This run uses the ASAP7 PDK with modified .lib files. The gates' delay, capacitance and power values were changed, so the results differ from those of the original ASAP7. The other PDK files (.lef, .gds, wire RC) are unchanged.

$ cat src/rtl/unidade_desvio_pkg.sv
// Shared definitions for the CatCORE branch unit: condition codes and FSM state encoding.
package unidade_desvio_pkg;

  localparam logic [2:0] COND_SEMPRE      = 3'b000;
  localparam logic [2:0] COND_ZERO        = 3'b001;
  localparam logic [2:0] COND_NAO_ZERO    = 3'b010;
  localparam logic [2:0] COND_NEG         = 3'b011;
  localparam logic [2:0] COND_NAO_NEG     = 3'b100;
  localparam logic [2:0] COND_ZERO_OU_NEG = 3'b101;
  localparam logic [2:0] COND_POSITIVO    = 3'b110;
  localparam logic [2:0] COND_PARA        = 3'b111;

  typedef enum logic [1:0] {
    EST_EXEC   = 2'd0,
    EST_ESPERA = 2'd1,
    EST_PARADO = 2'd2
  } estado_t;

endpackage

$ cat src/rtl/unidade_desvio_avalia_condicao.sv
// Combinational condition evaluator: decides whether a condition code holds for the ALU flags.
module avalia_condicao
  import unidade_desvio_pkg::*;
(
  input  logic [2:0] cond,
  input  logic       sinal_ZERO,
  input  logic       sinal_NEG,
  output logic       verdadeiro
);

  always_comb begin
    verdadeiro = 1'b0;
    case (cond)
      COND_SEMPRE:      verdadeiro = 1'b1;
      COND_ZERO:        verdadeiro = sinal_ZERO;
      COND_NAO_ZERO:    verdadeiro = ~sinal_ZERO;
      COND_NEG:         verdadeiro = sinal_NEG;
      COND_NAO_NEG:     verdadeiro = ~sinal_NEG;
      COND_ZERO_OU_NEG: verdadeiro = sinal_ZERO | sinal_NEG;
      COND_POSITIVO:    verdadeiro = ~sinal_ZERO & ~sinal_NEG;
      // HALT is never a branch-taking condition
      default:          verdadeiro = 1'b0;
    endcase
  end

endmodule

$ cat src/rtl/unidade_desvio.sv
// Program counter and branch resolution for CatCORE; conditional branches wait one
// cycle so the ALU's registered flags line up with the evaluation edge.
//
// state      | meaning
// EST_EXEC   | normal execution: step, branch or halt requests accepted
// EST_ESPERA | conditional branch latched, flags evaluated on exit edge
// EST_PARADO | halted, only reset leaves
module unidade_desvio
  import unidade_desvio_pkg::*;
#(
  parameter int PC_WIDTH = 10,
  parameter int RESET_PC = 0
) (
  input  logic                clockAuto,
  input  logic                reset,
  input  logic                avancar,
  input  logic                desvio_valido,
  input  logic [2:0]          cond,
  input  logic [PC_WIDTH-1:0] alvo,
  input  logic                sinal_ZERO,
  input  logic                sinal_NEG,
  output logic [PC_WIDTH-1:0] pc,
  output logic                ocupado,
  output logic                desvio_tomado,
  output logic                parado
);

  localparam logic [PC_WIDTH-1:0] PC_INICIAL = PC_WIDTH'(RESET_PC);
  localparam logic [PC_WIDTH-1:0] UM         = PC_WIDTH'(1);

  estado_t             estado;
  logic [2:0]          cond_lat;
  logic [PC_WIDTH-1:0] alvo_lat;
  logic                verdadeiro;

  avalia_condicao u_avalia (
    .cond       (cond_lat),
    .sinal_ZERO (sinal_ZERO),
    .sinal_NEG  (sinal_NEG),
    .verdadeiro (verdadeiro)
  );

  always_ff @(posedge clockAuto) begin
    if (reset) begin
      estado        <= EST_EXEC;
      pc            <= PC_INICIAL;
      desvio_tomado <= 1'b0;
      cond_lat      <= COND_SEMPRE;
      alvo_lat      <= '0;
    end else begin
      desvio_tomado <= 1'b0;
      case (estado)
        EST_EXEC: begin
          if (desvio_valido) begin
            if (cond == COND_SEMPRE) begin
              pc            <= alvo;
              desvio_tomado <= 1'b1;
            end else if (cond == COND_PARA) begin
              estado <= EST_PARADO;
            end else begin
              cond_lat <= cond;
              alvo_lat <= alvo;
              estado   <= EST_ESPERA;
            end
          end else if (avancar) begin
            pc <= pc + UM;
          end
        end
        EST_ESPERA: begin
          if (verdadeiro) begin
            pc            <= alvo_lat;
            desvio_tomado <= 1'b1;
          end else begin
            pc <= pc + UM;
          end
          estado <= EST_EXEC;
        end
        EST_PARADO: ;
        // unused encoding recovers to normal execution
        default: estado <= EST_EXEC;
      endcase
    end
  end

  assign ocupado = (estado == EST_ESPERA);
  assign parado  = (estado == EST_PARADO);

endmodule

$ cat config.mk
export PLATFORM = asap7
export DESIGN_NAME = unidade_desvio
export DESIGN_NICKNAME = d
export VERILOG_FILES = /design/src/rtl/unidade_desvio_pkg.sv /design/src/rtl/unidade_desvio_avalia_condicao.sv /design/src/rtl/unidade_desvio.sv
export SDC_FILE = /design/constraint.sdc
export NUM_CORES = 1
export LEC_CHECK = 0
export ABC_AREA = 1
export BUFFER_PORTS_ARGS = -buffer_cell BUFx2_ASAP7_75t_R
export CORE_MARGIN = 0.5
export CORE_UTILIZATION = 40
export CORNER = TC
export DETAILED_ROUTE_END_ITERATION = 7
export PLACE_DENSITY_LB_ADDON = 0.12
export SETUP_SLACK_MARGIN = 5.0
export SYNTH_ARGS = -nofsm -noshare
export SYNTH_HDL_FRONTEND = slang
export SYNTH_SLANG_ARGS = --single-unit
export TC_NLDM_LIB_FILES = /design/modified/asap7sc7p5t_AO_RVT_TT_nldm_211120.lib /design/modified/asap7sc7p5t_INVBUF_RVT_TT_nldm_220122.lib /design/modified/asap7sc7p5t_OA_RVT_TT_nldm_211120.lib /design/modified/asap7sc7p5t_SIMPLE_RVT_TT_nldm_211120.lib /design/modified/asap7sc7p5t_SEQ_RVT_TT_nldm_220123.lib
$ cat constraint.sdc
# times in ps, capacitances in fF
create_clock -name clockAuto -period 320 [get_ports clockAuto]
set_clock_uncertainty 5 [all_clocks]
set_input_delay 64 -clock clockAuto [delete_from_list [all_inputs] [get_ports clockAuto]]
set_output_delay 64 -clock clockAuto [all_outputs]
set_load 2 [all_outputs]
$ cat asap7_excerpts/config.mk
# Excerpt of asap7/config.mk
# The design's config.mk overrides what is set with ?=.
export DONT_USE_CELLS          = *x1p*_ASAP7* *xp*_ASAP7*
export DONT_USE_CELLS          += SDF* ICG*
export PLACE_DENSITY ?= 0.60
export MIN_ROUTING_LAYER       ?= M2
export MIN_CLK_ROUTING_LAYER   ?= M4
export MAX_ROUTING_LAYER       ?= M7
$ cat asap7_excerpts/tech.lef
# Excerpt of asap7/lef/asap7_tech_1x_201209.lef
LAYER M1
  TYPE ROUTING ;
  DIRECTION VERTICAL ;
  PITCH 0.036 ;
  WIDTH 0.018 ;
END M1
LAYER M2
  TYPE ROUTING ;
  DIRECTION HORIZONTAL ;
  WIDTH 0.018 ;
  PITCH 0.045 0.036 ;
END M2
LAYER M3
  TYPE ROUTING ;
  DIRECTION VERTICAL ;
  PITCH 0.036 ;
  WIDTH 0.018 ;
END M3
LAYER M4
  TYPE ROUTING ;
  DIRECTION HORIZONTAL ;
  PITCH 0.048 ;
  WIDTH 0.024 ;
END M4
LAYER M5
  TYPE ROUTING ;
  DIRECTION VERTICAL ;
  PITCH 0.048 ;
  WIDTH 0.024 ;
END M5
LAYER M6
  TYPE ROUTING ;
  DIRECTION HORIZONTAL ;
  PITCH 0.064 ;
  WIDTH 0.032 ;
END M6
LAYER M7
  TYPE ROUTING ;
  DIRECTION VERTICAL ;
  PITCH 0.064 ;
  WIDTH 0.032 ;
  TYPE ROUTING ;
  DIRECTION VERTICAL ;
END M7
# Excerpt of asap7/lef/asap7sc7p5t_28_R_1x_220121a.lef
SITE asap7sc7p5t
  CLASS CORE ;
  SIZE 0.054 BY 0.270 ;
END asap7sc7p5t
$ cat asap7_excerpts/setRC.tcl
# Excerpt of asap7/setRC.tcl
# Resistance in kohm and capacitance in fF, per um of wire. Final timing uses extracted values instead.
set_layer_rc -layer M2 -resistance 4.62311E-02 -capacitance 1.84542E-01
set_layer_rc -layer M3 -resistance 3.63251E-02 -capacitance 1.53955E-01
set_layer_rc -layer M4 -resistance 2.03083E-02 -capacitance 1.89434E-01
set_layer_rc -layer M5 -resistance 1.93005E-02 -capacitance 1.71593E-01
set_layer_rc -layer M6 -resistance 1.18619E-02 -capacitance 1.76146E-01
set_layer_rc -layer M7 -resistance 1.25311E-02 -capacitance 1.47030E-01
set_wire_rc -signal -resistance 3.23151E-02 -capacitance 1.73323E-01
set_wire_rc -clock -resistance 5.13971E-02 -capacitance 1.44549E-01
$ cat asap7_excerpts/modified/cells.lib
/* modified .lib: these are not the original PDK's values */
/* Excerpt of the modified library that the flow read. Cells: for some kinds of gate, the type with
   the most total area after synthesis of run 1. It also covers part of the worst setup path after
   layout of run 1. Some of that path's arcs have their delay table, with only the index points near
   the path's slews and loads. Further tables are examples, with their first few index points only.
   All files have the units and conditions of the first. Other cells, attributes and tables are
   omitted. */
/* /design/modified/asap7sc7p5t_AO_RVT_TT_nldm_211120.lib (modified) */
library (asap7sc7p5t_AO_RVT_TT_nldm_211120) {
  delay_model : table_lookup;
  capacitive_load_unit (1,ff);
  leakage_power_unit : "1pW";
  time_unit : "1ps";
  voltage_unit : "1V";
  nom_voltage : 0.7;
  lu_table_template (delay_template_7x7_x1) {
    variable_1 : input_net_transition;
    variable_2 : total_output_net_capacitance;
  }
  power_lut_template (power_template_7x7_x1) {
    variable_1 : input_transition_time;
    variable_2 : total_output_net_capacitance;
  }
  cell (AOI21x1_ASAP7_75t_R) {
    area : 0.11664;
    leakage_power () {
      value : 180.282;
    }
    pin (Y) {
      direction : output;
      function : "(!A1 * !B) + (!A2 * !B)";
      max_capacitance : 23.04;
      timing () {
        related_pin : "A1";
        timing_sense : negative_unate;
        timing_type : combinational;
        cell_rise (delay_template_7x7_x1) {
          index_1 ("5, 10, 20");
          index_2 ("0.36, 0.72");
          values ( \
            "5.75679, 6.83339", \
            "6.63551, 7.70189", \
            "7.94661, 9.23034" \
          );
        }
      }
      internal_power () {
        related_pin : "B";
        when : "(!A1 * !A2)";
        rise_power (power_template_7x7_x1) {
          index_1 ("5, 10");
          index_2 ("0.36, 0.72, 1.44");
          values ( \
            "0.400778, 0.407014, 0.414624", \
            "0.391701, 0.399457, 0.406474" \
          );
        }
      }
    }
    pin (A1) {
      direction : input;
      capacitance : 0.967892;
    }
    pin (A2) {
      direction : input;
      capacitance : 0.838061;
    }
    pin (B) {
      direction : input;
      capacitance : 0.986902;
    }
  }
}
/* /design/modified/asap7sc7p5t_INVBUF_RVT_TT_nldm_220122.lib (modified) */
library (asap7sc7p5t_INVBUF_RVT_TT_nldm_211120) {
  lu_table_template (delay_template_7x7_x1) {
    variable_1 : input_net_transition;
    variable_2 : total_output_net_capacitance;
  }
  cell (BUFx2_ASAP7_75t_R) {
    area : 0.0729;
    leakage_power () {
      value : 136.426;
    }
    pin (Y) {
      direction : output;
      function : "A";
      max_capacitance : 92.16;
      timing () {
        related_pin : "A";
        timing_sense : positive_unate;
        timing_type : combinational;
        cell_rise (delay_template_7x7_x1) {
          index_1 ("5, 10, 20");
          index_2 ("1.44, 2.88, 5.76");
          values ( \
            "10.2835, 12.2968, 15.9249", \
            "11.3629, 13.334, 17.0285", \
            "13.3246, 15.309, 18.9211" \
          );
        }
      }
    }
    pin (A) {
      direction : input;
      capacitance : 0.518251;
    }
  }
  cell (INVx1_ASAP7_75t_R) {
    area : 0.04374;
    leakage_power () {
      value : 50.6472;
    }
    pin (Y) {
      direction : output;
      function : "!A";
      max_capacitance : 46.08;
    }
    pin (A) {
      direction : input;
      capacitance : 0.446348;
    }
  }
  cell (INVx2_ASAP7_75t_R) {
    area : 0.05832;
    pin (Y) {
      direction : output;
      function : "!A";
      max_capacitance : 92.16;
      timing () {
        related_pin : "A";
        timing_sense : negative_unate;
        timing_type : combinational;
        cell_rise (delay_template_7x7_x1) {
          index_1 ("5, 10");
          index_2 ("11.52, 23.04");
          values ( \
            "25.2305, 46.8489", \
            "26.9532, 48.5345" \
          );
        }
      }
    }
    pin (A) {
      direction : input;
      capacitance : 0.858823;
    }
  }
}
/* /design/modified/asap7sc7p5t_OA_RVT_TT_nldm_211120.lib (modified) */
library (asap7sc7p5t_OA_RVT_TT_nldm_211120) {
  lu_table_template (delay_template_7x7_x1) {
    variable_1 : input_net_transition;
    variable_2 : total_output_net_capacitance;
  }
  power_lut_template (power_template_7x7_x1) {
    variable_1 : input_transition_time;
    variable_2 : total_output_net_capacitance;
  }
  cell (OA21x2_ASAP7_75t_R) {
    area : 0.10206;
    pin (Y) {
      direction : output;
      function : "(A1 * B) + (A2 * B)";
      max_capacitance : 92.16;
      timing () {
        related_pin : "A2";
        timing_sense : positive_unate;
        timing_type : combinational;
        cell_rise (delay_template_7x7_x1) {
          index_1 ("80, 160, 320");
          index_2 ("1.44, 2.88, 5.76");
          values ( \
            "28.8919, 31.8077, 36.7761", \
            "36.1887, 39.2668, 44.3311", \
            "45.5863, 49.0204, 54.5771" \
          );
        }
      }
    }
    pin (A1) {
      direction : input;
      capacitance : 0.366091;
    }
    pin (A2) {
      direction : input;
      capacitance : 0.386028;
    }
    pin (B) {
      direction : input;
      capacitance : 0.377952;
    }
  }
  cell (OAI21x1_ASAP7_75t_R) {
    area : 0.11664;
    leakage_power () {
      value : 135.882;
    }
    pin (Y) {
      direction : output;
      function : "(!A1 * !A2) + (!B)";
      max_capacitance : 46.08;
      internal_power () {
        related_pin : "B";
        when : "(!A1 * A2)";
        rise_power (power_template_7x7_x1) {
          index_1 ("5, 10");
          index_2 ("0.72, 1.44");
          values ( \
            "0.42842, 0.433022", \
            "0.415941, 0.424275" \
          );
        }
      }
    }
    pin (A1) {
      direction : input;
      capacitance : 0.734184;
    }
    pin (A2) {
      direction : input;
      capacitance : 0.628648;
    }
    pin (B) {
      direction : input;
      capacitance : 0.825455;
    }
  }
}
/* /design/modified/asap7sc7p5t_SIMPLE_RVT_TT_nldm_211120.lib (modified) */
library (asap7sc7p5t_SIMPLE_RVT_TT_nldm_211120) {
  lu_table_template (delay_template_7x7_x1) {
    variable_1 : input_net_transition;
    variable_2 : total_output_net_capacitance;
  }
  cell (AND2x2_ASAP7_75t_R) {
    area : 0.08748;
    leakage_power () {
      value : 115.335;
    }
    pin (Y) {
      direction : output;
      function : "(A * B)";
      max_capacitance : 92.16;
      timing () {
        related_pin : "B";
        timing_sense : positive_unate;
        timing_type : combinational;
        cell_fall (delay_template_7x7_x1) {
          index_1 ("20, 40");
          index_2 ("1.44, 2.88");
          values ( \
            "16.0859, 18.1262", \
            "20.3495, 22.4607" \
          );
        }
      }
    }
    pin (A) {
      direction : input;
      capacitance : 0.410827;
    }
    pin (B) {
      direction : input;
      capacitance : 0.447374;
    }
  }
  cell (NAND3x1_ASAP7_75t_R) {
    area : 0.16038;
    leakage_power () {
      value : 79.5505;
    }
    pin (Y) {
      direction : output;
      function : "(!A) + (!B) + (!C)";
      max_capacitance : 46.08;
      timing () {
        related_pin : "B";
        timing_sense : negative_unate;
        timing_type : combinational;
        cell_rise (delay_template_7x7_x1) {
          index_1 ("10, 20, 40");
          index_2 ("1.44, 2.88");
          values ( \
            "15.9731, 21.5115", \
            "19.3612, 24.8678", \
            "25.8251, 31.8844" \
          );
        }
      }
    }
    pin (A) {
      direction : input;
      capacitance : 1.07367;
    }
    pin (B) {
      direction : input;
      capacitance : 1.04607;
    }
    pin (C) {
      direction : input;
      capacitance : 1.00264;
    }
  }
  cell (NOR2x1_ASAP7_75t_R) {
    area : 0.08748;
    leakage_power () {
      value : 107.502;
    }
    pin (Y) {
      direction : output;
      function : "(!A * !B)";
      max_capacitance : 46.08;
      timing () {
        related_pin : "A";
        timing_sense : negative_unate;
        timing_type : combinational;
        cell_fall (delay_template_7x7_x1) {
          index_1 ("20, 40, 80");
          index_2 ("2.88, 5.76");
          values ( \
            "18.1026, 26.0641", \
            "23.8553, 32.1169", \
            "32.1286, 43.2081" \
          );
        }
      }
    }
    pin (A) {
      direction : input;
      capacitance : 0.831129;
    }
    pin (B) {
      direction : input;
      capacitance : 0.844259;
    }
  }
  cell (OR4x1_ASAP7_75t_R) {
    area : 0.10206;
    leakage_power () {
      value : 132.352;
    }
    pin (Y) {
      direction : output;
      function : "(A) + (B) + (C) + (D)";
      max_capacitance : 46.08;
      timing () {
        related_pin : "A";
        timing_sense : positive_unate;
        timing_type : combinational;
        cell_rise (delay_template_7x7_x1) {
          index_1 ("5, 10, 20");
          index_2 ("0.72, 1.44");
          values ( \
            "12.0119, 14.7404", \
            "13.5203, 16.2359", \
            "16.1146, 18.8318" \
          );
        }
      }
    }
    pin (A) {
      direction : input;
      capacitance : 0.465016;
    }
    pin (B) {
      direction : input;
      capacitance : 0.430447;
    }
    pin (C) {
      direction : input;
      capacitance : 0.427266;
    }
    pin (D) {
      direction : input;
      capacitance : 0.442441;
    }
  }
  cell (XOR2x2_ASAP7_75t_R) {
    area : 0.16038;
    leakage_power () {
      value : 205.794;
    }
    pin (Y) {
      direction : output;
      function : "(A * !B) + (!A * B)";
      max_capacitance : 92.16;
      timing () {
        related_pin : "A";
        timing_sense : positive_unate;
        timing_type : combinational;
        when : "!B";
        cell_rise (delay_template_7x7_x1) {
          index_1 ("5, 10, 20");
          index_2 ("1.44, 2.88, 5.76");
          values ( \
            "11.8706, 13.8838, 17.3341", \
            "12.4923, 14.5041, 17.9543", \
            "13.6449, 15.6473, 19.0856" \
          );
        }
      }
    }
    pin (A) {
      direction : input;
      capacitance : 0.644586;
    }
    pin (B) {
      direction : input;
      capacitance : 0.680422;
    }
  }
}
/* /design/modified/asap7sc7p5t_SEQ_RVT_TT_nldm_220123.lib (modified) */
library (asap7sc7p5t_SEQ_RVT_TT_nldm_220123) {
  lu_table_template (delay_template_7x7) {
    variable_1 : input_net_transition;
    variable_2 : total_output_net_capacitance;
  }
  power_lut_template (passive_power_template_7x1) {
    variable_1 : input_transition_time;
  }
  cell (DFFHQNx1_ASAP7_75t_R) {
    area : 0.2916;
    leakage_power () {
      value : 321.632;
    }
    pin (QN) {
      direction : output;
      function : "IQN";
      max_capacitance : 46.08;
      timing () {
        related_pin : "CLK";
        timing_sense : non_unate;
        timing_type : rising_edge;
        cell_fall (delay_template_7x7) {
          index_1 ("20, 40");
          index_2 ("2.88, 5.76");
          values ( \
            "52.4425, 62.635", \
            "57.0573, 67.2515" \
          );
        }
      }
    }
    pin (CLK) {
      direction : input;
      capacitance : 0.351305;
      internal_power () {
        when : "(!D * !QN)";
        fall_power (passive_power_template_7x1) {
          index_1 ("5, 10, 20");
          values ( \
            "0.568099, 0.564701, 0.558861" \
          );
        }
      }
    }
    pin (D) {
      direction : input;
      capacitance : 0.413528;
    }
    ff (IQN,IQNN) {
      clocked_on : "CLK";
      next_state : "!D";
    }
  }
}
Results with the modified .lib:
* Word level (Yosys, flattened, before mapping)
Cells that the tools add are included.
** Storage, ports and cells
- Word-level logic and storage cells :: 47
- Output and inout port bits :: 13
- RAM bits :: 0
- Memories :: 0
- Input port bits :: 19
- Latch bits :: 0
- Register bits after elaboration :: 26
- ROM bits :: 0
** Operators by class
- Eq/ne operators :: 13
- Bitwise logic cells :: 7
- Reductions and logical operators :: 7
- Shift-type cells :: 0
- Divide/modulo/power cells :: 0
- Order comparisons :: 0
- Mux-type cells :: 14
- Add/subtract/negate cells :: 1
- Multiply operators :: 0
** Operators with widths (count)
- 10-bit 2-to-1 mux :: 4
- 10-bit case mux with 2 select lines :: 1
- 3-bit == test (second input constant) :: 4
- 10-bit by 1-bit adder with 10-bit output (second input constant) :: 1
- 1-bit case mux with 7 select lines :: 1
- 3-bit by 2-bit == test with 1-bit output (second input constant) :: 2
- 3-bit zero test :: 2
- 2-bit 2-to-1 mux :: 3
- 3-bit != test (second input constant) :: 2
- 3-bit AND reduction :: 2
- 1-bit inverter :: 5
- 2-bit != test (second input constant) :: 2
- 2-bit case mux with 2 select lines :: 1
- 4-bit AND reduction :: 1
- 3-bit by 1-bit == test with 1-bit output (second input constant) :: 1
- 1-bit 2-to-1 mux :: 3
- 2-bit by 1-bit == test with 1-bit output (second input constant) :: 1
- 2-bit == test (second input constant) :: 1
- 2-bit zero test :: 1
- 1-bit case mux with 2 select lines :: 1
- 2-bit nonzero test :: 1
- 1-bit bitwise AND :: 1
- 1-bit OR :: 1

* Depth between registers and ports, before layout
Gate-level depths: netlist of run 1.
- Depth in word-level cells :: 5
- Gate-level depth with buffers :: 9
- Gate-level depth less buffers :: 8

* Modules after synthesis
A second synthesis of run 1 with hierarchy kept.
** Second synthesis, totals
- Cell total of the unflattened synthesis :: 200
- Area, all modules :: 24.086 um^2
** Modules (own cells, without submodules)
- unidade_desvio :: seq. area each 7.582 um^2, instances 1, cells an instance 189, area each 22.978 um^2
- avalia_condicao :: seq. area each 0.000 um^2, instances 1, cells an instance 11, area each 1.108 um^2

* Worst setup path after synthesis of run 1
No wires, ideal clock.
- Kind :: input to register
- From :: input port sinal_NEG
- To :: register pc[3]
- Cell stages on the path :: 8
- Buffers on the path :: 1
- Required time :: 311.5 ps
- Arrival time :: 179.0 ps
- Path slack :: 132.5 ps
- Library setup time :: 3.5 ps
- Cell sequence :: INVx1 NOR2x1 NAND2x1 OAI21x1 NAND2x1 OAI21x1 OA21x2 BUFx6f
** On the way
- Longest elaborated chain between the ends :: 5
- Elaborated cells on any way between the ends :: 6
- Those cells by class :: 3 x mux; 3 x bitwise
** RTL lines
- from (decl) :: RTL line unidade_desvio.sv:21 : input logic sinal_NEG,
- 1-bit inverter :: RTL line unidade_desvio_avalia_condicao.sv:18, unidade_desvio_avalia_condicao.sv:20
- 1-bit bitwise AND :: RTL line unidade_desvio_avalia_condicao.sv:20 : COND_POSITIVO: verdadeiro = ~sinal_ZERO & ~sinal_NEG;
- 1-bit case mux with 7 select lines * :: RTL line unidade_desvio_avalia_condicao.sv:13 : case (cond)
- 10-bit 2-to-1 mux * :: RTL line unidade_desvio.sv:70 : if (verdadeiro) begin
- 10-bit case mux with 2 select lines * :: RTL line unidade_desvio.sv:52 : case (estado)
- to (signal assigned) :: RTL line unidade_desvio.sv:56 : pc <= alvo;
- to (signal assigned) :: RTL line unidade_desvio.sv:71 : pc <= alvo_lat;
- to (signal assigned) :: RTL line unidade_desvio.sv:74 : pc <= pc + UM;
- to (decl) :: RTL line unidade_desvio.sv:22 : output logic [PC_WIDTH-1:0] pc,
Mark *: on every way between the ends. The rest lies on a longest branch, timed or not.
A chain may end at the register's enable or synchronous reset.

* Final worst setup path of run 1
- From :: register estado[0]
- To :: register alvo_lat[8]
** On the way
- Longest elaborated chain between the ends :: 2
** RTL lines
- from (decl) :: RTL line unidade_desvio.sv:31 : estado_t estado;
- from (signal assigned) :: RTL line unidade_desvio.sv:45 : estado <= EST_EXEC;
- from (signal assigned) :: RTL line unidade_desvio.sv:59 : estado <= EST_PARADO;
- from (signal assigned) :: RTL line unidade_desvio.sv:63 : estado <= EST_ESPERA;
- 2-bit zero test :: RTL line unidade_desvio.sv:52
- 4-bit AND reduction (no source line)
- to (signal assigned) :: RTL line unidade_desvio.sv:62 : alvo_lat <= alvo;
- to (decl) :: RTL line unidade_desvio.sv:33 : logic [PC_WIDTH-1:0] alvo_lat;
No other way between the ends.

* Use of the excerpt's cells after synthesis of run 1
** Cells by type
- DFFHQNx1 :: count 26, total area 7.582 um^2
- AOI21x1 :: count 33, total area 3.849 um^2
- OAI21x1 :: count 17, total area 1.983 um^2
- OA21x2 :: count 14, total area 1.429 um^2
- INVx1 :: count 27, total area 1.181 um^2
- NOR2x1 :: count 11, total area 0.962 um^2
- XOR2x2 :: count 6, total area 0.962 um^2
- BUFx2 :: count 11, total area 0.802 um^2
- NAND3x1 :: count 5, total area 0.802 um^2
- AND2x2 :: count 8, total area 0.700 um^2
- OR4x1 :: count 1, total area 0.102 um^2
- INVx2 :: count 1, total area 0.058 um^2
- types not in the excerpt (12) :: count 37, total area 3.980 um^2
- total :: count 197, total area 24.392 um^2

* Slew, load and delay along the final worst setup path of run 1
Loads are pin plus wire capacitance. Wire resistance can move a delay away from a plain table lookup.
** Launch
- Kind :: register to register
- Launch clock arrival :: 27.1 ps
** Arcs
- DFFHQNx1 :: arc CLK -> QN, edges rise -> fall, wire delay to the input 0.0 ps, input slew 21.4 ps, output load 4.21 fF, arc delay 57.3 ps
- NAND3x1 :: arc B -> Y, edges fall -> rise, wire delay to the input 0.2 ps, input slew 37.1 ps, output load 2.35 fF, arc delay 28.6 ps
- NOR2x1 :: arc A -> Y, edges rise -> fall, wire delay to the input 0.2 ps, input slew 31.9 ps, output load 3.39 fF, arc delay 22.8 ps
- AND2x2 :: arc B -> Y, edges fall -> fall, wire delay to the input 0.3 ps, input slew 27.4 ps, output load 0.87 fF, arc delay 16.9 ps
- INVx2 :: arc A -> Y, edges fall -> rise, wire delay to the input 0.0 ps, input slew 5.5 ps, output load 18.27 fF, arc delay 36.8 ps
- OA21x2 :: arc A2 -> Y, edges rise -> rise, wire delay to the input 3.1 ps, input slew 83.2 ps, output load 0.45 fF, arc delay 27.2 ps
** At the end point
- Arrival time :: 220.5 ps
- Required time :: 333.2 ps
- Path slack :: 112.7 ps

Results with the modified .lib:
==> summary.txt, run 1 <==
Placed design
  • GPL Wtd Cong: 0.530
  • Port-buffer cells: 31
  • DP Worst Slack: between 90 and 100 ps
  • HPWL after DPL: 308 um

Logic synthesis
  • Ys async rst share: 0%
  • Adder-cell share of the synthesized area: 0%
  • Yosys cell types: 24
  • Sequential cell area fraction in the yosys report: ~31%
  • Post-synth top area share: 31.1%
  • Mapped Cells: 197
  • XOR/XNOR Fraction of Synth Area: 4.60%
  • Area of the mapped netlist: 24.4 um2
  • Most frequent cell after synthesis: AOI21x1
  • Simple-Gate Fraction of Synth Area: 16.0%
  • Main combinational cell family by area after synthesis: compound AO/OA/AOI/OAI gates
  • Syn. warnings: 1
  • Mapped Nets: 216
  • Synth cell count leaders: AOI21x1 (33), INVx1 (27), DFFHQNx1 (26)
  • Ranking of synthesized cells by area: DFFHQNx1 (31%), AOI21x1 (16%), OAI21x1 (8.1%), OA21x2 (5.9%), INVx1 (4.8%)
  • Post-synth top flop: DFFHQNx1
  • Synth Register Bits: 26
  • Compound-Gate Fraction of Synth Area: 36.5%
  • Synth area leader: DFFHQNx1
  • Syn Area/Cell: between 0.1 and 0.15 um2

Global route
  • Vias in the first global route: 1484
  • First-pass GRT wire length: between 600 and 700 um
  • Total track usage: 6.42%
  • Grt total ovfl: 0
  • Largest net degree at the start of global routing: 24

Power and ir drop
  • VDD IR max: 0.00190 V
  • Pwr per Cell Area: 8590 mW/mm2
  • Leakage: 23.5 nW

Floorplan
  • Rows: 28
  • Die Span X: 8.81 um
  • IO Count: 32
  • Die ar.: 77.6 um2
  • Core box area: 58.4 um2
  • Initial core utilization: 41.8%
  • Die Span Y: 8.81 um

Routing
  • Wirelength per Cell: around 1.4 um
  • Final WL: 384 um
  • Routed vias: 1552
  • DR pass1 iterations: 3
  • DR iter-0 viols: 11
  • DR vias/cell: 5.75
  • Post-DRT Antenna Nets: 0
  • Remaining DRCs: 0

Setup path
  • Startpoint types: flip-flop
  • Buf/Inv on CP: 1
  • Critical Path Sink Type: flip-flop
  • CP max stage cell: DFFHQNx1
  • Flop2flop setup slack: 113 ps
  • Max incr delay on CP: 57 ps
  • CP arrival: 221 ps
  • Kind of critical path: flip-flop to flip-flop
  • Data required time of the worst path: between 300 and 400 ps
  • Critical path peak fanout: 23
  • Crit-path leading delay family: simple AND/OR/NAND/NOR gates
  • Critical Path, Cell by Cell: NAND3x1, NOR2x1, AND2x2, INVx2, OA21x2

STA
  • Highest achievable clock rate: roughly 4800 MHz
  • Final period util: 64.8%
  • Tightest Pin Transition: 134 ps
  • Setup violations, final: 0
  • Final WS setup: around 110 ps
  • Hold Violations, Final: 0
  • Tmin final: 207 ps
  • Total negative slack: 0 ps
  • RSZ-0062 raised after global routing: no
  • Max Slew Vio Count: 0
  • Slew HR: 58.2%

Min path
  • Min-delay worst type: flip-flop to flip-flop

Clock tree
  • Total CTS buffers: 3
  • Clk Latency, worst-skew pair: about 27 ps
  • CTS tree: done
  • Worst-path clk slew: 21 ps
  • Clk sinks: 26
  • Post_cts resized: 0
  • # H-tree levels: 1
  • Root buffer cell: BUFx2
  • Post-CTS setup buffers: 0
  • Hold_buf cts: 0
  • Clock Path Buffers: 2

Cells and area
  • NumNets Final: 235
  • Share of layout cells above drive strength 1: 31.3%
  • Area growth from synthesis to layout: 10.5%
  • Fillers: 309
  • Ant diodes: 0

Flow run
  • Number of max-cap violations: 0

Run status
  • Outcome: finished, final reports clean
cells in the final DEF, fill, tap and decap left out, drive strengths merged:
master / count
BUF: 34
AOI21: 33
INV: 29
DFFHQN: 26
OAI21: 17
OA21: 14
AO21: 13
NOR2: 13
AND2: 8
XOR2: 6
AND3: 5
NAND3: 5
NAND2: 4
AOI211: 2
XNOR2: 1
OAI22: 1
NOR3: 1
AND4: 1
OR4: 1
report_power, final:
group / total (W) / switching, W / leakage [nW] / internal [W]
Combinational: 0.0000808 / 0.0000354 / 15.0 / 0.0000454
Clock: 0.0000338 / 0.0000227 / 0.205 / 0.0000110
Sequential: 0.000117 / 0.00000895 / 8.22 / 0.000108
state kept, by name, summed over array words and instances (netlist names):
| signal | cells |
|---|---|
| estado | 2 |
| alvo_lat | 10 |
| pc | 10 |
| desvio_tomado | 1 |
| cond_lat | 3 |
final timing paths:
| path | start | to | depth (start not counted) |
|---|---|---|---|
| worst max register to register | estado[0] | alvo_lat[8] | 5 |
| worst max-delay path | estado[0] | alvo_lat[8] | 5 |
| worst min-delay path | alvo_lat[0] | alvo_lat[0] | 1 |
| worst min register to register | alvo_lat[0] | alvo_lat[0] | 1 |
routing by layer:
metal / vias up / global-route usage (%) / wire length [um]
M7: - / 0 / 0
M6: 0 / 0 / 0
M5: 0 / 1.95 / 12
M4: 17 / 2.14 / 27
M3: 54 / 11.0 / 168
M2: 804 / 16.4 / 175
M1: 677 / - / -
final cells by class:
class | count | area, um2 | share of cell area (%)
Multi-Input combinational cell | 125 | 13.9 | 51.7
Timing Repair Buffer | 31 | 2.26 | 8.39
Tap cell | 56 | 1.63 | 6.06
Inverter | 29 | 1.33 | 4.92
Clock buffer | 3 | 0.219 | 0.812
Sequential cell | 26 | 7.58 | 28.1
cell families (layout without fill, tap and decap cells):
family | after synthesis | after routing
AOI/OAI and AO/OA | 80 | 80
buffers and inverters | 46 | 63
and+or+nand+nor | 38 | 38
DFF | 26 | 26
xor gates and xnor gates | 7 | 7
metrics by stage:
step | power, W | utilization [%] | hold slack [ps] | area (um2) | instances
floorplan | 0.000194 | - | 32.8 | 24.4 | 197
global route | 0.000240 | 46.2 | 35.3 | 26.9 | 270
detailed placement | 0.000202 | 45.8 | 35.0 | 26.7 | 267
global placement | 0.000201 | 45.8 | 34.2 | 26.7 | 267
CTS | 0.000233 | 46.2 | 34.8 | 26.9 | 270
finish | 0.000231 | 46.2 | 34.4 | 26.9 | 270
Power figures use the tool's default switching activity.
==> inputs of run 2 (changes only) <==
==> constraint.sdc (replaced) <==
# times in ps, capacitances in fF
create_clock -name clockAuto -period 210 [get_ports clockAuto]
set_clock_uncertainty 5 [all_clocks]
set_input_delay 42 -clock clockAuto [delete_from_list [all_inputs] [get_ports clockAuto]]
set_output_delay 42 -clock clockAuto [all_outputs]
set_load 2 [all_outputs]
Results with the modified .lib:
==> summary.txt, run 2 (synthesis gave the netlist of run 1 again) <==
Clock tree
  • Root buffer cell: BUFx2
  • CTS tree: done
  • Total CTS buffers: 3 (unchanged)
  • Post_cts resized: 0 (unchanged)
  • Clock Path Buffers: 2 (unchanged)
  • Clk Latency, worst-skew pair: 28 ps (about the same)
  • Worst-path clk slew: 25 ps (+3 ps)
  • Clk sinks: 26 (unchanged)
  • Hold_buf cts: 0 (unchanged)
  • # H-tree levels: 1 (unchanged)
  • Post-CTS setup buffers: 0 (unchanged)

Cells and area
  • Most frequent cells in the layout: BUFx2 (34), AOI21x1 (33), INVx1 (27)
  • NumNets Final: 240 (+2.1%)
  • Share of layout cells above drive strength 1: 33.2% (+1.9 points)
  • Area growth from synthesis to layout: 12.8%
  • Ant diodes: 0 (unchanged)
  • Commonest non-fill, non-tap cell in the layout: BUFx2
  • Largest regs: alvo_lat x10, pc x10, cond_lat x3

STA
  • Tightest Pin Transition: 65.1 ps (-68.6 ps)
  • RSZ-0062 raised after global routing: no
  • Final hold slack: 18.7 ps (-15.7 ps)
  • Tmin final: 180 ps (-27.7 ps)
  • Final WS setup: 30.3 ps (-82.3 ps)
  • Total negative slack: 0 ps (unchanged)
  • Slew HR: 79.6% (+21 points)
  • Highest achievable clock rate: 5570 MHz (+15%)
  • Hold Violations, Final: 0 (unchanged)
  • Max Slew Vio Count: 0 (unchanged)
  • Setup violations, final: 0 (unchanged)
  • Final period util: 85.6% (+21 points)

Floorplan
  • Die Span X: 8.81 um (unchanged)
  • Core box area: 58.4 um2 (unchanged)
  • Die Span Y: 8.81 um (unchanged)
  • Die ar.: 77.6 um2 (unchanged)
  • IO Count: 32 (unchanged)
  • Initial core utilization: 41.8% (unchanged)
  • Rows: 28 (unchanged)

Routing
  • M3 wire len: 186 um (+11%)
  • Post-DRT Antenna Nets: 0 (unchanged)
  • DR vias/cell: 5.83 (+1.4%)
  • Routed vias: 1608 (+3.6%)
  • Wirelength per Cell: 1.48 um (+3.9%)
  • DR pass1 iterations: 2 (-1)
  • DR iter-0 viols: 10 (-1)
  • WL M2: 190 um (+8.6%)
  • Remaining DRCs: 0 (unchanged)
  • M4 wirelength from detailed routing: 18 um (-33%)
  • Final WL: 408 um (+6.3%)

Placed design
  • GPL Wtd Cong: 0.543 (+2.3%)
  • Port-buffer cells: 31 (unchanged)
  • DP Worst Slack: 23.2 ps (-70.3 ps)
  • HPWL after DPL: 326 um (+5.8%)

Power and ir drop
  • Share of total power in the clock network: 16.0% (+1.4 points)
  • Switch Pwr: 0.000108 W (+61%)
  • VDD IR max: 0.00285 V (+50%)
  • Switching share of total power: 29.7% (+0.70 points)
  • Pint: 0.000256 W (+56%)
  • Leakage: 24.3 nW (+3.4%)
  • Logic pwr share: 35.3% (+0.4 points)
  • Pwr per Cell Area: 13200 mW/mm2 (+54%)
  • Sequential Power Share: 48.7% (-1.8 points)

Setup path
  • Critical Path, Cell by Cell: NOR2x1, NAND2x1, OAI21x1, NAND2x1, OAI21x1, OA21x2
  • Critical Path Sink Type: flip-flop
  • RR Startpoint: cond_lat[0]
  • Flop2flop setup slack: 30 ps (-82 ps)
  • Data required time of the worst path: 232 ps (-101 ps)
  • FF-to-FF End: pc[3]
  • Kind of critical path: flip-flop to flip-flop
  • CP arrival: 202 ps (-19 ps)
  • Startpoint types: flip-flop
  • Worst R2R Path Depth: 6 (+1)
  • Max incr delay on CP: 54 ps (-3 ps)
  • Critical path peak fanout: 8 (-65%)
  • CP max stage cell: DFFHQNx1

Global route
  • First-pass GRT wire length: 721 um (+12%)
  • Vias in the first global route: 1657 (+12%)
  • Grt total ovfl: 0 (unchanged)
  • Total track usage: 7.15% (+0.74 points)
  • Largest net degree at the start of global routing: 23 (-4.2%)

Run status
  • Outcome: finished, final reports clean

Min path
  • Hold Path Depth: 3 (+2)
  • Hold EP: alvo_lat[2]
  • Worst Hold Launch: alvo[2]
  • Min-delay worst type: input pin to flip-flop

Flow run
  • Number of max-cap violations: 0 (unchanged)
-- run 2: worst max-delay path: cells and delay by family (launching register included) --
| family | cells | cell delay (ps) |
|---|---|---|
| simple gates | 3 | 65 |
| compound gates | 3 | 52 |
| flops | 1 | 54 |
-- run 2: power groups by stage --
stage	logic, W	registers (W)	clock network [W]
2_1_floorplan	0.000114	0.000182	0
3_3_place_gp	0.000128	0.000183	0
3_5_place_dp	0.000129	0.000183	0
4_1_cts	0.000130	0.000178	0.0000592
5_1_grt	0.000135	0.000179	0.0000625
6_report	0.000128	0.000177	0.0000582
-- run 2: through the flow --
step	instances	instance area (um2)	utilization [%]	total power [W]
3_5_place_dp	272	27.2	46.6	0.000313
3_3_place_gp	272	27.2	46.6	0.000311
4_1_cts	276	27.5	47.1	0.000366
5_1_grt	276	27.5	47.1	0.000377
6_report	276	27.5	47.1	0.000364
2_1_floorplan	197	24.4	-	0.000296
-- run 2: final cells by class --
| class | count | area (um2) |
|---|---|---|
| Clock inverter | 1 | 0.0729 |
| Multi-Input combinational cell | 125 | 13.9 |
| Tap cell | 56 | 1.63 |
| Clock buffer | 3 | 0.219 |
| Sequential cell | 26 | 7.58 |
| Timing Repair Buffer | 36 | 2.76 |
| Fill cell | 328 | 30.9 |
| Inverter | 29 | 1.33 |
-- run 2: worst max path at each step --
stage / to / depth (start not counted) / from
2_1_floorplan: alvo_lat[9] / 7 / estado[0]
3_3_place_gp: pc[3] / 8 / sinal_NEG
3_5_place_dp: pc[3] / 8 / sinal_NEG
4_1_cts: pc[3] / 6 / cond_lat[0]
5_1_grt: pc[3] / 6 / cond_lat[0]
6_report: pc[3] / 6 / cond_lat[0]
-- run 2: routing by layer --
layer  vias up  GRT usage (%)  part of all wire [%]
M4          17           1.71                   4.4
M1         688              -                     -
M6           0              0                     0
M7           -              0                     0
M2         853           18.1                    47
M3          50           13.5                    46
M5           0           1.39                   2.9
==> inputs of run 3 (changes only) <==
==> constraint.sdc (replaced) <==
# times in ps, capacitances in fF
create_clock -name clockAuto -period 160 [get_ports clockAuto]
set_clock_uncertainty 5 [all_clocks]
set_input_delay 32 -clock clockAuto [delete_from_list [all_inputs] [get_ports clockAuto]]
set_output_delay 32 -clock clockAuto [all_outputs]
set_load 2 [all_outputs]
Results with the modified .lib:
==> summary.txt, run 3 (synthesis gave the netlist of run 1 again) <==
Routing
  • DR iter-0 viols: 31 (+21)
  • Post-DRT Antenna Nets: 0 (unchanged)
  • DR pass1 iterations: 3 (+1)
  • Wirelength per Cell: 1.46 um (-1.4%)
  • Remaining DRCs: 0 (unchanged)
  • M4 wirelength from detailed routing: 25 um (+39%)
  • Final WL: 449 um (+10%)
  • Routed vias: 1774 (+10%)
  • DR vias/cell: 5.76 (-1.1%)
  • WL M2: 198 um (+4.2%)
  • M3 wire len: 214 um (+15%)

Setup path
  • Critical Path, Cell by Cell: INVx4, BUFx6f, BUFx6f, AOI21x1, OAI21x1, BUFx6f, BUFx3, AO21x1, AOI21x1
  • RR Startpoint: estado[1]
  • Data required time of the worst path: 176 ps (-56 ps)
  • Kind of critical path: flip-flop to flip-flop
  • Critical Path Sink Type: flip-flop
  • Worst R2R Path Depth: 9 (+3)
  • Cell mode on critical path: BUFx6f
  • FF-to-FF End: pc[2]
  • CP arrival: 179 ps (-22 ps)
  • Max incr delay on CP: 51 ps (-3 ps)
  • Buf/Inv on CP: 5 (+5)
  • Startpoint types: flip-flop
  • Crit-path leading delay family: buffers and inverters
  • CP max stage cell: DFFHQNx1
  • Flop2flop setup slack: -3 ps (-34 ps)
  • Critical path peak fanout: 4 (-4)

Cells and area
  • Layout Cells excl Fill: 308 (+12%)
  • Area growth from synthesis to layout: 28.7%
  • Largest regs: alvo_lat x10, pc x10, cond_lat x3
  • Commonest non-fill, non-tap cell in the layout: AOI21x1
  • Ant diodes: 0 (unchanged)
  • NumNets Final: 272 (+13%)
  • Most frequent cells in the layout: AOI21x1 (33), BUFx2 (32), BUFx3 (27)
  • Share of layout cells above drive strength 1: 43.7% (+10 points)

STA
  • Final WS setup: -3.40 ps (-33.7 ps)
  • Tmin final: 163 ps (-16.3 ps)
  • Highest achievable clock rate: 6120 MHz (+10%)
  • Final hold slack: 8.09 ps (-10.7 ps)
  • Max Slew Vio Count: 0 (unchanged)
  • Final period util: 102% (+17 points)
  • RSZ-0062 raised after global routing: yes
  • Setup violations, final: 10 (+10)
  • Tightest Pin Transition: 49.9 ps (-15.3 ps)
  • Slew HR: 84.4% (+4.8 points)
  • Hold Violations, Final: 0 (unchanged)

Run status
  • Failing checks: negative setup slack
  • Outcome: finished, violations left

Clock tree
  • # H-tree levels: 1 (unchanged)
  • CTS tree: done
  • Root buffer cell: BUFx2
  • Hold_buf cts: 0 (unchanged)
  • Clk sinks: 26 (unchanged)
  • Worst-path clk slew: 23 ps (-2 ps)
  • Clock Path Buffers: 2 (unchanged)
  • Total CTS buffers: 3 (unchanged)
  • Clk Latency, worst-skew pair: 28 ps (about the same)

Floorplan
  • Core box area: 58.4 um2 (unchanged)
  • Die Span Y: 8.81 um (unchanged)
  • Die Span X: 8.81 um (unchanged)
  • Initial core utilization: 41.8% (unchanged)
  • Rows: 28 (unchanged)
  • IO Count: 32 (unchanged)
  • Die ar.: 77.6 um2 (unchanged)

Flow run
  • Number of max-cap violations: 0 (unchanged)

Global route
  • Total track usage: 7.35% (+0.20 points)
  • Grt total ovfl: 0 (unchanged)
  • Largest net degree at the start of global routing: 21 (-8.7%)
  • First-pass GRT wire length: 729 um (+1.1%)
  • Vias in the first global route: 1755 (+5.9%)

Placed design
  • DP Cell Count: 287 (+5.5%)
  • Port-buffer cells: 31 (unchanged)
  • HPWL after DPL: 334 um (+2.4%)
  • GPL Wtd Cong: 0.527 (-2.8%)

Min path
  • Hold EP: alvo_lat[0]
  • Hold Path Depth: 3 (unchanged)
  • Min-delay worst type: input pin to flip-flop
  • Worst Hold Launch: alvo[0]

Power and ir drop
  • VDD IR max: 0.00350 V (+23%)
  • Total power: 0.000532 W (+46%)
  • Pwr per Cell Area: 16900 mW/mm2 (+28%)
  • Leakage: 30.8 nW (+27%)
==> run 3: cell count changes in the layout (fill, tap and decap cells not counted), sizes merged <==
cell  before  now
BUF       39   71
==> run 3: worst reg2reg max path, delay by kind of cell, from the launching register on <==
| family | cells | stage delay [ps] |
|---|---|---|
| buffers and inverters | 5 | 55 |
| AOI/OAI and AO/OA | 4 | 45 |
| DFF | 1 | 51 |
==> run 3: cell type report <==
| class | instances | area, um2 |
|---|---|---|
| sequential | 26 | 7.58 |
| clock buffer | 4 | 0.335 |
| fill | 337 | 27.0 |
| multi-input combinational | 125 | 14.3 |
| timing repair inverter | 1 | 0.0875 |
| tap | 56 | 1.63 |
| timing repair buffer | 67 | 6.02 |
| inverter | 29 | 1.44 |
==> run 3: metrics by stage <==
step	setup slack [ps]	instance area [um2]	util, %	TNS (ps)
2_1_floorplan	-18.2	24.6	-	-232
3_3_place_gp	0.480	28.6	49.0	0
3_5_place_dp	-2.75	28.6	49.0	-8.62
4_1_cts	-4.86	30.0	51.5	-8.41
5_1_grt	-7.10	31.4	53.8	-67.7
6_report	-3.40	31.4	53.8	-24.3
==> run 3: timing repair <==
| action | in CTS | in global routing |
|---|---|---|
| setup buffers | 5 | 10 |
| endpoints found under the setup margin | 20 | 26 |
| resized for setup | 12 | 8 |
| pin swaps | 3 | 2 |
| cloned | 1 | 1 |
==> run 3: metal layers <==
metal / vias up / part of all wire [%] / GRT usage [%]
M4: 18 / 5.6 / 1.55
M1: 751 / - / -
M7: - / 0 / 0
M6: 0 / 0 / 0
M5: 0 / 2.4 / 2.06
M2: 929 / 44 / 18.1
M3: 76 / 48 / 14.0
==> run 3: power breakdown <==
group | switching (W) | internal [W] | total, W
logic | 0.0000865 | 0.000128 | 0.000215
registers | 0.0000150 | 0.000215 | 0.000230
clock network | 0.0000497 | 0.0000371 | 0.0000868
==> run 3: how the worst max path moves through the flow <==
stage                         start     endpoint  slack [ps]  cells past startpoint
after floorplan           estado[1]        pc[3]         -18                      7
after global placement    estado[1]  alvo_lat[1]         0.5                      6
after detailed placement  estado[1]  alvo_lat[1]          -3                      6
after CTS                 estado[1]      ocupado          -5                      4
after global routing      estado[1]        pc[2]          -7                      9
final                     estado[1]        pc[2]          -3                      9
